<file path="config.mk">
export PLATFORM = ihp-sg13g2
export DESIGN_NAME = serial_to_parallel
export DESIGN_NICKNAME = d
export VERILOG_FILES = /design/src/rtl/serial_to_parallel.sv
export SDC_FILE = /design/constraint.sdc
export NUM_CORES = 1
export LEC_CHECK = 0
export BUFFER_PORTS_ARGS = -buffer_cell sg13g2_buf_2
export CAP_MARGIN = 20
export CORE_AREA = 18 18 81 84
export CTS_BUF_LIST = sg13g2_buf_16
export DETAILED_ROUTE_END_ITERATION = 7
export DIE_AREA = 0 0 99 102
export PLACE_DENSITY = 0.49
export SETUP_SLACK_MARGIN = 0.4
export SKIP_LAST_GASP = 1
export SYNTH_ARGS = -nofsm -noshare
export SYNTH_HDL_FRONTEND = slang
export SYNTH_SLANG_ARGS = --single-unit
</file>
<file path="constraint.sdc">
create_clock -name clk -period 2.15 [get_ports clk]
set_clock_uncertainty 0.1 [all_clocks]
set_input_delay 0.43 -clock clk [delete_from_list [all_inputs] [get_ports clk]]
set_output_delay 0.43 -clock clk [all_outputs]
set_load 0.02 [all_outputs]
</file>
<file path="src/rtl/serial_to_parallel.sv">
// Serial-to-parallel deserializer with a shift buffer and an output slot.
// Applies backpressure to the serial source when both words are occupied.
module serial_to_parallel #(
    parameter int N         = 4,
    parameter bit MSB_FIRST = 1'b1
) (
    input  logic         clk,
    input  logic         rst_n,
    input  logic         serial_in,
    input  logic         serial_valid,
    output logic         serial_ready,
    output logic [N-1:0] parallel_out,
    output logic         parallel_valid,
    input  logic         parallel_ready,
    output logic         busy
);

    localparam int CW = $clog2(N);
    localparam logic [CW-1:0] LAST = CW'(N - 1);

    logic [CW-1:0] r_cnt;
    logic [N-1:0]  r_buf;
    logic          r_full;
    logic [N-1:0]  r_out;
    logic          r_valid;

    logic          w_accept;
    logic          w_last;
    logic          w_slot_free;
    logic [N-1:0]  w_shift;

    assign w_accept    = serial_valid && !r_full;
    assign w_last      = w_accept && (r_cnt == LAST);
    assign w_slot_free = !r_valid || parallel_ready;

    always_comb begin
        w_shift = r_buf;
        if (MSB_FIRST) begin
            w_shift = {r_buf[N-2:0], serial_in};
        end else begin
            w_shift = {serial_in, r_buf[N-1:1]};
        end
    end

    always_ff @(posedge clk or negedge rst_n) begin
        if (!rst_n) begin
            r_cnt <= '0;
            r_buf <= '0;
        end else if (w_accept) begin
            r_buf <= w_shift;
            r_cnt <= w_last ? '0 : r_cnt + 1'b1;
        end
    end

    // A full buffer implies no accept this cycle, so the branches are disjoint.
    always_ff @(posedge clk or negedge rst_n) begin
        if (!rst_n) begin
            r_full  <= 1'b0;
            r_out   <= '0;
            r_valid <= 1'b0;
        end else if (r_full && w_slot_free) begin
            r_out   <= r_buf;
            r_valid <= 1'b1;
            r_full  <= 1'b0;
        end else if (w_last && w_slot_free) begin
            r_out   <= w_shift;
            r_valid <= 1'b1;
        end else if (w_last) begin
            r_full  <= 1'b1;
        end else if (r_valid && parallel_ready) begin
            r_valid <= 1'b0;
        end
    end

    assign serial_ready   = !r_full;
    assign parallel_out   = r_out;
    assign parallel_valid = r_valid;
    assign busy           = (r_cnt != '0) || r_full;

endmodule

</file>
<file path="ihp-sg13g2_excerpts/config.mk">
# Excerpt of ihp-sg13g2/config.mk
# The design's config.mk overrides what is set with ?=.
export DONT_USE_CELLS += \
sg13g2_lgcp_1 \
sg13g2_sighold \
sg13g2_slgcp_1 \
sg13g2_dfrbp_2
export IO_PLACER_V ?= Metal2
export IO_PLACER_H ?= Metal3
export MIN_ROUTING_LAYER    ?= Metal2
export MAX_ROUTING_LAYER    ?= Metal5
</file>
<file path="ihp-sg13g2_excerpts/tech.lef">
# Excerpt of ihp-sg13g2/lef/sg13g2_tech.lef
LAYER Metal1
  TYPE ROUTING ;
  DIRECTION HORIZONTAL ;
  PITCH 0.42 ;
  WIDTH 0.16 ;
END Metal1
LAYER Metal2
  TYPE ROUTING ;
  DIRECTION VERTICAL ;
  PITCH 0.48 ;
  WIDTH 0.20 ;
END Metal2
LAYER Metal3
  TYPE ROUTING ;
  DIRECTION HORIZONTAL ;
  PITCH 0.42 ;
  WIDTH 0.20 ;
END Metal3
LAYER Metal4
  TYPE ROUTING ;
  DIRECTION VERTICAL ;
  PITCH 0.48 ;
  WIDTH 0.20 ;
END Metal4
LAYER Metal5
  TYPE ROUTING ;
  DIRECTION HORIZONTAL ;
  PITCH 0.42 ;
  WIDTH 0.20 ;
END Metal5
# Excerpt of ihp-sg13g2/lef/sg13g2_stdcell.lef
SITE CoreSite
  CLASS CORE ;
  SIZE 0.48 BY 3.78 ;
END CoreSite
</file>
<file path="ihp-sg13g2_excerpts/setRC.tcl">
# Excerpt of ihp-sg13g2/setRC.tcl
# Resistance in kohm and capacitance in pF, per um of wire. Final timing uses extracted values instead.
set_layer_rc -layer Metal2 -resistance 2.53519E-03 -capacitance 1.69121E-04
set_layer_rc -layer Metal3 -resistance 1.54329E-03 -capacitance 1.82832E-04
set_layer_rc -layer Metal4 -resistance 6.31424E-04 -capacitance 1.66454E-04
set_layer_rc -layer Metal5 -resistance 6.84051E-04 -capacitance 8.57431E-05
set_wire_rc -signal -resistance 2.07259E-03 -capacitance 1.73072E-04
set_wire_rc -clock -resistance 2.48603E-03 -capacitance 1.44812E-04
</file>
<file path="ihp-sg13g2_excerpts/cells.lib">
/* Excerpt of the cell library that the flow read, with its values unchanged. Cells: for some kinds
   of gate, the type with the most total area after synthesis (run 1). It also covers part of the
   worst setup path after layout (run 1). Some of that path's arcs have their delay table, in full.
   The other tables are samples, cut to their first index points. Everything else is left out. */
/* ihp-sg13g2/lib/sg13g2_stdcell_typ_1p20V_25C.lib */
library (sg13g2_stdcell_typ_1p20V_25C) {
  delay_model : table_lookup;
  capacitive_load_unit (1,pf);
  leakage_power_unit : "1pW";
  time_unit : "1ns";
  voltage_unit : "1V";
  nom_temperature : 25;
  nom_voltage : 1.2;
  operating_conditions (sg13g2_stdcell_typ_1p20V_25C) {
    process : 1;
    temperature : 25;
    voltage : 1.2;
  }
  lu_table_template (TIMING_DELAY_7x7ds1) {
    variable_1 : input_net_transition;
    variable_2 : total_output_net_capacitance;
  }
  power_lut_template (passive_POWER_7x1ds1) {
    variable_1 : input_transition_time;
  }
  cell (sg13g2_a221oi_1) {
    area : 14.5152;
    cell_leakage_power : 157.856;
    pin (Y) {
      direction : "output";
      function : "!((A1*A2)+(B1*B2)+C1)";
      max_capacitance : 0.3;
    }
    pin (A1) {
      direction : "input";
      capacitance : 0.00296655;
      rise_capacitance : 0.00294125;
      fall_capacitance : 0.00299185;
    }
    pin (A2) {
      direction : "input";
      capacitance : 0.00300247;
      rise_capacitance : 0.00305076;
      fall_capacitance : 0.00295419;
    }
    pin (B1) {
      direction : "input";
      capacitance : 0.00292453;
      rise_capacitance : 0.00291621;
      fall_capacitance : 0.00293285;
    }
    pin (B2) {
      direction : "input";
      capacitance : 0.00302059;
      rise_capacitance : 0.00308525;
      fall_capacitance : 0.00295594;
    }
    pin (C1) {
      direction : "input";
      capacitance : 0.0028559;
      rise_capacitance : 0.00293337;
      fall_capacitance : 0.00277843;
    }
  }
  cell (sg13g2_buf_2) {
    area : 9.072;
    pin (X) {
      direction : "output";
      function : "A";
      max_capacitance : 0.6;
      timing () {
        related_pin : "A";
        timing_sense : positive_unate;
        timing_type : combinational;
        cell_fall (TIMING_DELAY_7x7ds1) {
          index_1 ("0.0186, 0.0966, 0.174, 0.3294, 0.6408, 1.263, 2.5074");
          index_2 ("0.001, 0.0468, 0.078, 0.1296, 0.216, 0.36, 0.6");
          values ( \
            "0.0610477, 0.122568, 0.157706, 0.215185, 0.311077, 0.470558, 0.736255", \
            "0.0973287, 0.160149, 0.195372, 0.252816, 0.348678, 0.508213, 0.773823", \
            "0.121182, 0.185907, 0.221283, 0.278717, 0.374545, 0.533945, 0.799671", \
            "0.154834, 0.224317, 0.259635, 0.317004, 0.4127, 0.572011, 0.837483", \
            "0.200369, 0.278554, 0.314848, 0.371552, 0.466412, 0.625818, 0.890958", \
            "0.25536, 0.348347, 0.386094, 0.442896, 0.537948, 0.696205, 0.961124", \
            "0.323575, 0.436744, 0.478766, 0.539276, 0.635419, 0.794093, 1.05872" \
          );
        }
      }
    }
    pin (A) {
      direction : "input";
      capacitance : 0.00261926;
      rise_capacitance : 0.002663;
      fall_capacitance : 0.00257552;
    }
  }
  cell (sg13g2_dfrbpq_1) {
    area : 48.9888;
    cell_leakage_power : 510.516;
    pin (Q) {
      direction : "output";
      function : "IQ";
      max_capacitance : 0.3;
      timing () {
        related_pin : "CLK";
        timing_sense : non_unate;
        timing_type : rising_edge;
        cell_fall (TIMING_DELAY_7x7ds1) {
          index_1 ("0.0186, 0.0966, 0.174, 0.3294, 0.6408, 1.263, 2.5074");
          index_2 ("0.001, 0.0234, 0.039, 0.0648, 0.108, 0.18, 0.3");
          values ( \
            "0.154285, 0.209118, 0.243731, 0.300859, 0.396453, 0.555453, 0.820278", \
            "0.191894, 0.246853, 0.281603, 0.338701, 0.434144, 0.593605, 0.857955", \
            "0.217177, 0.272107, 0.306819, 0.363899, 0.459339, 0.618299, 0.883161", \
            "0.253708, 0.308658, 0.343414, 0.400468, 0.495945, 0.654813, 0.919667", \
            "0.304544, 0.359502, 0.394272, 0.451322, 0.546755, 0.705678, 0.97054", \
            "0.373717, 0.428682, 0.463415, 0.520528, 0.615938, 0.774976, 1.03977", \
            "0.460282, 0.51517, 0.549932, 0.607023, 0.702482, 0.861511, 1.12629" \
          );
        }
      }
    }
    pin (CLK) {
      direction : "input";
      capacitance : 0.00276968;
      rise_capacitance : 0.00296935;
      fall_capacitance : 0.00253673;
      internal_power () {
        rise_power (passive_POWER_7x1ds1) {
          index_1 ("0.0186, 0.0966");
          values ( \
            "0.0110468, 0.0106605" \
          );
        }
      }
    }
    pin (D) {
      direction : "input";
      capacitance : 0.00141962;
      rise_capacitance : 0.00140953;
      fall_capacitance : 0.00142972;
    }
    pin (RESET_B) {
      direction : "input";
      capacitance : 0.00508666;
      rise_capacitance : 0.00509659;
      fall_capacitance : 0.00507838;
    }
    ff (IQ,IQN) {
      clear : "RESET_B'";
      clocked_on : "CLK";
      next_state : "D";
    }
  }
  cell (sg13g2_inv_1) {
    area : 5.4432;
    cell_leakage_power : 63.0032;
    pin (Y) {
      direction : "output";
      function : "!(A)";
      max_capacitance : 0.3;
    }
    pin (A) {
      direction : "input";
      capacitance : 0.00286745;
      rise_capacitance : 0.0029192;
      fall_capacitance : 0.00281571;
    }
  }
  cell (sg13g2_nor4_1) {
    area : 10.8864;
    cell_leakage_power : 99.7618;
    pin (Y) {
      direction : "output";
      function : "!(A+B+C+D)";
      max_capacitance : 0.3;
    }
    pin (A) {
      direction : "input";
      capacitance : 0.00298675;
      rise_capacitance : 0.0029524;
      fall_capacitance : 0.00302109;
    }
    pin (B) {
      direction : "input";
      capacitance : 0.003003;
      rise_capacitance : 0.00299387;
      fall_capacitance : 0.00301212;
    }
    pin (C) {
      direction : "input";
      capacitance : 0.00297233;
      rise_capacitance : 0.00298617;
      fall_capacitance : 0.00295848;
    }
    pin (D) {
      direction : "input";
      capacitance : 0.00283259;
      rise_capacitance : 0.00292446;
      fall_capacitance : 0.00274073;
    }
  }
  cell (sg13g2_or3_2) {
    area : 14.5152;
    pin (X) {
      direction : "output";
      function : "(A+B+C)";
      max_capacitance : 0.6;
      timing () {
        related_pin : "B";
        timing_sense : positive_unate;
        timing_type : combinational;
        cell_fall (TIMING_DELAY_7x7ds1) {
          index_1 ("0.0186, 0.0966, 0.174, 0.3294, 0.6408, 1.263, 2.5074");
          index_2 ("0.001, 0.0468, 0.078, 0.1296, 0.216, 0.36, 0.6");
          values ( \
            "0.162252, 0.253196, 0.29382, 0.355497, 0.453527, 0.613858, 0.880199", \
            "0.19095, 0.282222, 0.323342, 0.384695, 0.482738, 0.643483, 0.909409", \
            "0.214567, 0.306466, 0.347586, 0.409424, 0.507473, 0.668036, 0.934152", \
            "0.253358, 0.348234, 0.390093, 0.45225, 0.550885, 0.711587, 0.977972", \
            "0.3108, 0.411926, 0.454646, 0.517968, 0.616838, 0.777972, 1.0444", \
            "0.388263, 0.501672, 0.546548, 0.610675, 0.710829, 0.871315, 1.13769", \
            "0.493124, 0.62597, 0.676313, 0.744563, 0.846058, 1.00856, 1.27469" \
          );
        }
      }
    }
    pin (A) {
      direction : "input";
      capacitance : 0.00258569;
      rise_capacitance : 0.00259398;
      fall_capacitance : 0.00257739;
    }
    pin (B) {
      direction : "input";
      capacitance : 0.00252154;
      rise_capacitance : 0.00255633;
      fall_capacitance : 0.00248675;
    }
    pin (C) {
      direction : "input";
      capacitance : 0.00239671;
      rise_capacitance : 0.002495;
      fall_capacitance : 0.00229842;
    }
  }
}
</file>
; ---- Word level (Yosys, flattened, before mapping)
; Index checks and enable logic that the tools add are counted.
[totals]
elab_cells = 34
mem_count = 0
regBits = 12
input_bits = 5
romBits = 0
ramBits = 0
latch_bits = 0
[op_classes]
n_reduce_logical = 15
addsub = 1
shifts = 0
order_cmp = 0
mul = 0
mux = 10
bitwise_logic = 0
n_eq_ne = 3
div = 0
[op_table]
columns = op, count
row1 = 4-bit two-way mux, 2
row2 = 1-bit two-way mux, 7
row3 = 2-bit nonzero test, 3
row4 = 1-bit logical AND, 5
row5 = 2-bit AND reduction, 2
row6 = "3-bit by 1-bit != test with 1-bit output, second input constant", 1
row7 = 3-bit nonzero test, 1
row8 = "2-bit by 1-bit adder with 2-bit output, second input constant", 1
row9 = "2-bit == test, second input constant", 1
row10 = 1-bit zero test, 2
row11 = 1-bit logical OR, 2
row12 = 2-bit two-way mux, 1
row13 = "2-bit != test, second input constant", 1

; ---- Depth between registers and ports, before layout
; Gate-level depths: netlist (run 1).
[depth]
word_depth = 6
depth_mapped = 3

; ---- Least setup slack after synthesis (run 1)
; No wires, ideal clock.
[synth_timing]
path_type = input to register
startpoint = input serial_valid
endpoint = register r_out[0] (netlist: parallel_out[0])
required_time_ns = 1.912
setup_time_ns = 0.138
slack_ns = 1.045
arrival_time_ns = 0.867
stages = 3
path_buffers = 0
path_cell_list = nand3_1 > a21o_1 > a221oi_1
[synth_between]
elab_chain_cells = 4
[synth_rtl]
columns = item, line
row1 = start: declaration, 10  ; input logic serial_valid,
row2 = 1-bit logical AND, 32  ; assign w_accept = serial_valid && !r_full;
row3 = 1-bit logical AND, 33  ; assign w_last = w_accept && (r_cnt == LAST);
row4 = 1-bit logical AND, 65  ; end else if (w_last && w_slot_free) begin
row5 = 2-bit nonzero test (no source line), -
row6 = end signal: assignment, 62  ; r_out <= r_buf;
row7 = end signal: assignment, 66  ; r_out <= w_shift;
row8 = end: declaration, 24  ; logic [N-1:0] r_out;
; Every way passes these cells.
; A chain may end at the register's enable or synchronous reset.

; ---- Worst setup path in the final report (run 1)
[layout_timing]
startpoint = register r_full
endpoint = output busy
[layout_between]
elab_chain_cells = 1
[layout_rtl]
columns = item, line
row1 = start: declaration, 23  ; logic r_full;
row2 = start signal: assignment, 58  ; r_full <= 1'b0;
row3 = start signal: assignment, 64  ; r_full <= 1'b0;
row4 = start signal: assignment, 69  ; r_full <= 1'b1;
row5 = 1-bit logical OR, 78  ; assign busy = (r_cnt != '0) || r_full;
row6 = end: declaration, 15  ; output logic busy
; Every way passes these cells.

; ---- The excerpt's cells in the synthesized netlist (run 1)
[synth_cells_by_type]
columns = lib_cell, count, total_area_um2
row1 = dfrbpq_1, 12, 587.9
row2 = a221oi_1, 4, 58.1
row3 = inv_1, 9, 49.0
row4 = nor4_1, 4, 43.5
row5 = or3_2, 1, 14.5
row6 = types not in the excerpt (10), 19, 185.1
row7 = total, 49, 938.0

; ---- Cell delays on the worst setup path of the routed design (run 1)
; With extracted wires. A load is pins plus wire; the timer also models wire resistance, so a delay can differ from the table's value at that load.
[layout_launch]
path_type = register to output
launch_clk_at_ns = 0.1197
[layout_arcs]
columns = lib_cell, pins, edge_in_out, input_wire_delay_ns, input_transition_ns, fanout, load_cap_pF, arc_delay_ns
row1 = dfrbpq_1, CLK to Q, rise to fall, 0.0000, 0.0208, 7, 0.0265, 0.2170
row2 = or3_2, B to X, fall to fall, 0.0002, 0.0870, 1, 0.0038, 0.1931
row3 = buf_2, A to X, fall to fall, 0.0000, 0.0422, 1, 0.0225, 0.1009
[layout_path_end]
arrival_time_ns = 0.6313
required_time_ns = 1.6200
slack_ns = 0.9887

==> results, run 1 <==
- The number of distinct library cell variants in the gate-level netlist after synthesis is 15.
- The average wire length per cell after detail routing is 23.5 um.
- Static timing analysis puts the maximum clock frequency at 0.861 GHz.
- The count of instances resized after the clock tree is built is 0.
- The Metal4 layer wire length in the routed design is 0 um.
- The starting DRC count in detailed routing is 30.
- For this run the aggregate overflow at the end of global routing stands at 0.
- Summed over all instances, the cell type with the most area after synthesis is dfrbpq_1.
- The detailed placement HPWL is 1210 um.
- IR analysis of the VDD net gives a maximum drop of 2470 uV.
- The start-to-end type of the worst setup path is reg -> out.
- The synthesized cell area is 938 um2.
- For this design the ratio of total power to cell area is 737 nW/um2.
- The clock tree from TritonCTS is done.
- The remaining max-slew budget at the tightest pin is 90.7%.
- The capture instance of the worst register-to-register path is parallel_out[1].
- The mean instance size in the synthesized netlist is 19.1 um2.
- Setup violations remaining at the end of the flow were counted as 0.
- The number of global-route vias before repair came to 450.
- The initial antenna violation count is 0.
- The flow ran to the end, and the final reports show no timing, DRC or antenna violations.
- The aggregate negative setup slack is 0 ps.
- The worst setup path is captured at an output port.
- The number of max-slew violations in the final report is 0.
- The depth of the worst register-to-register path is 3.
- The count of nets left with antenna violations once routing finished came out at 0.
- The die is 102 um tall.
- The maximum root-to-sink buffer count is 2.
- The number of nets produced by synthesis is 54.
- STA classifies the critical path startpoint as a flop.
- After synthesis, the cell types taking the most area are dfrbpq_1 63%, a221oi_1 6.2%, inv_1 5.2%.
- In the final routing, the length of wire on Metal2 measures 615 um.
- The number of clock sinks is 12.
- The filler cells instantiated in the layout total 279.
- The worst hold path belongs to the class reg -> reg.
- The post-route netlist has 23.4% of its cells at a drive strength greater than 1.
- Across the placement rows, the number of tap cells is 0.
- The most instantiated flip-flop cell in the synthesis netlist is dfrbpq_1.
- The number of port buffers is 11.
- The signal on the critical path passes through or3_2 > buf_2.
- Entering global routing, the biggest net connects 9 pins.
- The master of the slowest instance on the critical path is dfrbpq_1.
- The minimum clock period is 1160 ps.
- After clock tree synthesis, the clock-pin slew on the worst setup and hold paths is 20 ps.
- The share of the Yosys chip area taken by registers is 62.7%.
- The reg-to-reg startpoint is r_cnt[0].
- The worst-case setup margin in the final layout is 989 ps.
- The overall die area is 10100 um2.
- The critical hold path startpoint is r_buf[3].
- The net count reported at finish is 71.
- The warning count from the yosys run is 1.
- The remaining design rule violation count is 0.
- The gate count of the mapped netlist is 49.
- The analysis attributes to cell leakage a power of 182 nW.
- The internal power is 0.686 mW.
- Clock tree synthesis inserted a total of 3 buffers.
- Dividing the final minimum period by the clock period gives 54.0%.
- For this block, the via count after detailed routing is 390.
- Detailed routing placed a total of 891 um of wire on Metal3.
- The critical-path maximum fanout is 7.
- The longest individual stage delay on the worst path is 220 ps.
- The max-fanout violation count is 0.
- The area growth from synthesis to layout is 25.9%.
- After detailed routing, the number of vias per cell comes to 6.09.
- By count the netlist is led by 12 x dfrbpq_1, 9 x inv_1, 4 x a221oi_1, 4 x nand2_1, 4 x nor4_1.
- Row generation in the floorplan step produced 17 rows.
- The floorplan step defined a core boundary enclosing 4010 um2.
- Global routing used 2.48% of the available tracks.
- Pin placement for this block handled 12 I/O pins.
- For this design the total switching power over the nets is 0.184 mW.
- Net switching is 21.1% of the power.
- Before CTS, the worst setup slack after placement is 885 ps.
- The master cell of the clock root buffer is buf_16.
- At the end of routability-driven placement, the weighted congestion stood at 0.495.
- The total wire length after detailed routing is 1510 um.
- In this run the horizontal extent of the chip is 99 um.
- The number of setup buffers added after CTS is 0.
- The diode insertion count for antenna repair is 0.
- STA puts the critical path data arrival time at 630 ps.
- The part of the total power dissipated in the clock network is 30.6%.
- The most used standard cell by instance count after synthesis is dfrbpq_1.
- For hold timing, the worst endpoint is r_buf[3].
- Synthesis inferred 12 register bits.
- The first detailed-routing pass took 2 iterations.
- The register-to-register setup slack is 1150 ps.
- The portion of synthesized cell area occupied by the leading cell type is 62.7%.
- The number of H-tree branching levels is 1.
- Per report_power, the sequential group accounts for 50.3% of the total.
- Setup repair after global routing left no endpoint under its margin.
- The starting density of the core is 23.4%.
- The total of max-cap violations is 0.
- Data on the critical path is required at its endpoint by 1620 ps.
- The first global-routing pass estimated 2580 um of wire.
- The final hold violation count came to 0.
- For the pin with the worst max-slew slack, the measured transition is 233 ps.
- The worst hold path was traced through 2 stages.
- The clock reaches the later pin of the worst-skew pair after 120 ps.
- Combinational logic burns 19.1% of the power.
- The count of hold-fix buffers inserted at cts is 0.
==> placed cells by master, fill, tap and decap left out <==
cell / count
a21o_1: 1
a221oi_1: 4
and2_1: 1
buf_1: 1
buf_16: 3
buf_2: 11
dfrbpq_1: 12
inv_1: 9
mux2_1: 1
nand2_1: 4
nand2b_1: 2
nand3_1: 2
nor2_1: 2
nor2b_1: 1
nor4_1: 4
o21ai_1: 3
or3_2: 1
xnor2_1: 2
==> layer usage <==
layer	up-vias	GRT usage, %	part of all wire, %
Metal1	210	-	-
Metal3	0	5.35	59
Metal4	0	0	0
Metal2	180	4.42	41
Metal5	-	0	0
==> stage by stage <==
| stage | cells | cell area [um2] | utilization [%] | total power, mW | hold WS (ps) |
|---|---|---|---|---|---|
| final | 64 | 1180 | 29.5 | 0.870 | 177 |
| after global placement | 61 | 1050 | 26.1 | 0.612 | 173 |
| after global routing | 64 | 1180 | 29.5 | 0.913 | 201 |
| after CTS | 64 | 1180 | 29.5 | 0.880 | 181 |
| after detailed placement | 61 | 1050 | 26.1 | 0.612 | 176 |
| after floorplan | 49 | 938 | - | 0.542 | 163 |
==> cell type report <==
class	count	area, um2	area share [%]
Timing Repair Buffer	12	107	9.06
Inverter	9	49.0	4.15
Clock buffer	3	136	11.5
Multi-Input combinational cell	28	301	25.5
Sequential cell	12	588	49.8
==> flip-flops by register name, indices dropped and copies added, names as in the netlist <==
| register | count |
|---|---|
| parallel_out | 4 |
| parallel_valid | 1 |
| r_cnt | 2 |
| r_buf | 4 |
| r_full | 1 |
==> worst max path at each step <==
stage	cells after the start	to	start	slack [ps]
2_1_floorplan	3	parallel_out[0]	serial_valid	1050
3_3_place_gp	4	parallel_out[0]	serial_valid	890
3_5_place_dp	4	parallel_out[0]	serial_valid	890
4_1_cts	2	busy	r_full	980
5_1_grt	4	parallel_out[1]	serial_valid	890
6_report	2	busy	r_full	990
==> power by group through the flow <==
| stage | clock [mW] | combinational (mW) | sequential [mW] |
|---|---|---|---|
| floorplan | 0 | 0.0833 | 0.459 |
| global placement | 0 | 0.172 | 0.440 |
| detailed placement | 0 | 0.172 | 0.440 |
| CTS | 0.270 | 0.172 | 0.439 |
| global route | 0.276 | 0.191 | 0.445 |
| finish | 0.266 | 0.166 | 0.438 |
==> cell families (layout without fill, tap and decap cells) <==
group,Yosys count,after routing,synth area share [%]
and+or+nand+nor,17,17,16.6
xor gates and xnor gates,2,2,3.09
AOI/OAI and AO/OA,8,8,10.4
buffers and inverters,9,24,5.22
DFF,12,12,62.7
muxes,1,1,1.93
==> worst max-delay path: cells and delay by family (launching register included) <==
family                 cells  cell delay [ps]
flip-flops                 1              220
AND/OR/NAND/NOR            1              190
buffers and inverters      1              100
(Power assumes the default switching activity.)
==> run 2: changes to the inputs <==
--- a/config.mk
+++ b/config.mk
@@ -5,13 +5,14 @@
 export SDC_FILE = /design/constraint.sdc
 export NUM_CORES = 1
 export LEC_CHECK = 0
+export ABC_AREA = 1
 export BUFFER_PORTS_ARGS = -buffer_cell sg13g2_buf_2
 export CAP_MARGIN = 20
 export CORE_AREA = 18 18 81 84
 export CTS_BUF_LIST = sg13g2_buf_16
 export DETAILED_ROUTE_END_ITERATION = 7
 export DIE_AREA = 0 0 99 102
-export PLACE_DENSITY = 0.49
+export PLACE_DENSITY = 0.53
 export SETUP_SLACK_MARGIN = 0.4
 export SKIP_LAST_GASP = 1
 export SYNTH_ARGS = -nofsm -noshare
==> constraint.sdc (replaced) <==
create_clock -name clk -period 1 [get_ports clk]
set_clock_uncertainty 0.1 [all_clocks]
set_input_delay 0.2 -clock clk [delete_from_list [all_inputs] [get_ports clk]]
set_output_delay 0.2 -clock clk [all_outputs]
set_load 0.02 [all_outputs]
==> run 2 against run 1 <==
Compared with the run above:
- register-to-register slack lost 970 ps
- count of clock-buffer cells in the layout unchanged
- critical path depth rose by 1
- critical path type unchanged
- worst setup slack lost 820 ps
- synthesized cell count is 27% higher
- die area did not move
- via count up 29%
- worst hold slack got worse by 16 ps
- cell area up 33%
- global-route usage up 0.44 points
==> results, run 2 <==
- Status: completed (unchanged).
- The total wire length after detailed routing is 1920 um (was 1510 um).
- The number of max-slew violations in the final report is 0 (unchanged).
- The y dimension of the die is 102 um (unchanged).
- The diode insertion count for antenna repair is 0 (unchanged).
- The mean instance size in the synthesized netlist is 16.5 um2 (was 19.1 um2).
- The critical-path maximum fanout is 3 (was 7).
- The data required time of the worst path was 700 ps (was 1620 ps).
- The power consumption is 2.19 mW (was 0.870 mW).
- Cell types occupying the most area after synthesis: dfrbpq_1 58%, nand2_1 16%, nand2_2 5.3% (was dfrbpq_1 63%, a221oi_1 6.2%, inv_1 5.2%).
- The signal arrival time at the worst endpoint is 530 ps (was 630 ps).
- The total of max-cap violations is 0 (unchanged).
- The aggregate negative setup slack is 0 ps (unchanged).
- The clock latency on the worst-skew pair is 120 ps (about the same).
- The overall die area was 10100 um2 (unchanged).
- The average wire length per cell after detail routing was 19.2 um (was 23.5 um).
- The total global routing overflow was 0 (unchanged).
- The gate count of the mapped netlist came to 62 (was 49).
- The final non-filler cell area is 1570 um2 (was 1180 um2).
- The type of the most critical hold path is in -> reg (was reg -> reg).
- The top achievable clock speed is 1.21 GHz.
- The start-to-end type of the worst setup path is reg -> out (unchanged).
- The remaining max-slew budget at the tightest pin came to 94.6% (was 90.7%).
- The clock tree from TritonCTS is done (unchanged).
- The switching power came to 0.499 mW (was 0.184 mW).
- The initial antenna violation count was 0 (unchanged).
- The clock-pin slew of the registers on the worst-case setup and hold paths came to 20 ps (about the same).
- The detailed placement HPWL is 1270 um (was 1210 um).
- The number of buffers added by the clock tree synthesis step came to 3 (unchanged).
- The overall die width is 99 um (unchanged).
- The maximum VDD drop is 6240 uV (was 2470 uV).
- The fraction of layout instances using a drive strength above 1 is 41.0% (was 23.4%).
- The standby leakage power is 163 nW (was 182 nW).
- The most instantiated flip-flop cell in the synthesis netlist is dfrbpq_1 (unchanged).
- The boundary pin count is 12 (unchanged).
- The portion of synthesized cell area occupied by the leading cell type is 57.5% (was 62.7%).
- The proportion of power drawn by combinational gates is 27.9% (was 19.1%).
- The placed instance count is 76 (was 61).
- The transition time at the pin with the least slew margin came to 134 ps (was 233 ps).
- The most frequent standard cell in the layout excluding fill and tap cells is nand2_1 (was dfrbpq_1).
- The number of tapcells is 0 (unchanged).
- The placed instance area is 1150 um2 (was 1050 um2).
- The most used standard cell by instance count after synthesis is nand2_1 (was dfrbpq_1).
- The biggest area consumer among synthesized cells is dfrbpq_1 (unchanged).
- The portion of the clock cycle consumed by the worst path in the final layout is 83.0%.
- The number of clock sinks is 12 (unchanged).
- The power per standard cell area is 1390 nW/um2 (was 737 nW/um2).
- The layout overhead on the synthesized area is 53.5% (was 25.9%).
- Unrepaired setup endpoints after global routing: yes (was no).
- Cell types with the highest counts after synthesis: 23 x nand2_1, 12 x dfrbpq_1, 6 x nand3_1 (was 12 x dfrbpq_1, 9 x inv_1, 4 x a221oi_1, 4 x nand2_1, 4 x nor4_1).
- The minimum clock period is 830 ps.
- The number of optimization iterations in the first detailed-route pass came to 4 (was 2).
- The number of H-tree branching levels is 1 (unchanged).
- The first-pass GRT wire length is 3050 um (was 2580 um).
- The final hold violation count was 0 (unchanged).
- The net count reported at finish is 106 (was 71).
- The total setup violations reported at the end of the flow is 0 (unchanged).
- The cell row count is 17 (unchanged).
- The number of distinct library cell variants in the gate-level netlist after synthesis came to 13 (was 15).
- The switching power as a share of total power is 22.8% (was 21.1%).
- The global-route usage over all layers is 2.92% (was 2.48%).
- The detailed-route via count is 504 (was 390).
- The final weighted congestion of routability-driven global placement is 0.474 (was 0.495).
- The maximum root-to-sink buffer count is 2 (unchanged).
- The antenna violation net count after detailed routing is 0 (unchanged).
- The master cell of the clock root buffer is buf_16 (unchanged).
- The sequential area share after synthesis is 57.5% (was 62.7%).
- The power share of the sequential group is 45.1% (was 50.3%).
- The number of nets produced by synthesis is 67 (was 54).
- The detailed-route vias per instance is 5.04 (was 6.09).
- The internal power is 1.69 mW (was 0.686 mW).
- The maximum number of pins on one net before global-route repair is 9 (unchanged).
- The final standard cell utilization of the core was 39.1% (was 29.5%).
- The area inside the core boundary is 4010 um2 (unchanged).
- The number of port buffers is 11 (unchanged).
- The number of global-route vias before repair is 499 (was 450).
- The capturing element type of the critical path is an output port (unchanged).
- The remaining design rule violation count is 0 (unchanged).
- The startpoint type of the worst setup path is a flop (unchanged).
- The count of state elements after synthesis is 12 (unchanged).
- The synthesized cell area came to 1020 um2 (was 938 um2).
- The filler-free cell count of the finished design is 100 (was 64).
- The warning count from the yosys run is 1 (unchanged).
- The starting density of the core is 25.5% (was 23.4%).
- The part of the total power dissipated in the clock network is 26.9% (was 30.6%).
- Commonest non-fill, non-tap cells in the layout: 20 x nand2_1, 18 x buf_1, 9 x buf_2 (was 12 x dfrbpq_1, 11 x buf_2, 9 x inv_1).
- The max-fanout violation count was 0 (unchanged).
- The starting DRC count in detailed routing is 37 (was 30).
-- run 2: changes by cell type after synthesis, moves of 2 or more --
cell / delta
nor4_1: -4
inv_1: -5
nand2_1: +19
nand2b_1: -2
a221oi_1: -4
nand2_2: +5
nand3_1: +4
a21oi_1: +2
-- run 2: per-stage QoR --
step,hold slack (ps),setup slack (ps)
after floorplan,173,246
after global placement,185,98.8
after detailed placement,185,84.7
after CTS,157,165
after global routing,177,120
final,161,170
-- run 2: final timing paths --
kind	from	to	slack, ps	depth (start not counted)
setup / recovery	r_cnt[0]	busy	170	3
hold / removal	serial_in	r_buf[0]	160	3
setup reg to reg	r_full	r_buf[3]	180	5
hold reg to reg	parallel_out[2]	parallel_out[2]	210	2
max in group asynchronous	rst_n	parallel_valid	440	2
min in group asynchronous	rst_n	r_cnt[0]	250	1
-- run 2: worst max-delay path: stages, from the launching register on --
cell and delay (ps):
dfrbpq_2 190, inv_2 30, nand3_1 80, buf_2 110
-- run 2: cells by family after synthesis --
logic type	after synthesis	share of synthesized area, %
compound gates	6	5.86
xor+xnor	1	1.42
buf+inv	6	3.91
flops	12	57.5
mux	2	3.55
simple gates	35	27.7
-- run 2: area by class of cell --
| cell class | instances | area (um2) |
|---|---|---|
| multi-input combinational | 44 | 408 |
| clock buffer | 3 | 136 |
| timing repair buffer | 34 | 368 |
| clock inverter | 1 | 5.44 |
| sequential | 12 | 602 |
| fill | 263 | 2440 |
| inverter | 6 | 47.2 |
-- run 2: layer usage --
| layer | track usage (%) | vias up | wire length (um) |
|---|---|---|---|
| Metal1 | - | 284 | - |
| Metal4 | 0 | 0 | 24 |
| Metal2 | 7.05 | 210 | 1080 |
| Metal3 | 4.83 | 10 | 814 |
| Metal5 | 0 | - | 0 |
-- run 2: power groups by stage --
stage	Sequential, mW	Clock (mW)	Combinational (mW)
floorplan	0.996	0	0.186
global placement	0.956	0	0.368
detailed placement	0.959	0	0.375
CTS	0.984	0.593	0.570
global route	1.00	0.619	0.667
finish	0.987	0.588	0.611
-- run 2: what timing repair did --
item | in CTS | in global routing
endpoints found under the setup margin | 19 | 24
pin swaps | 5 | 5
hold buffers | 0 | 0
setup buffers | 15 | 5
gates resized for setup | 14 | 7
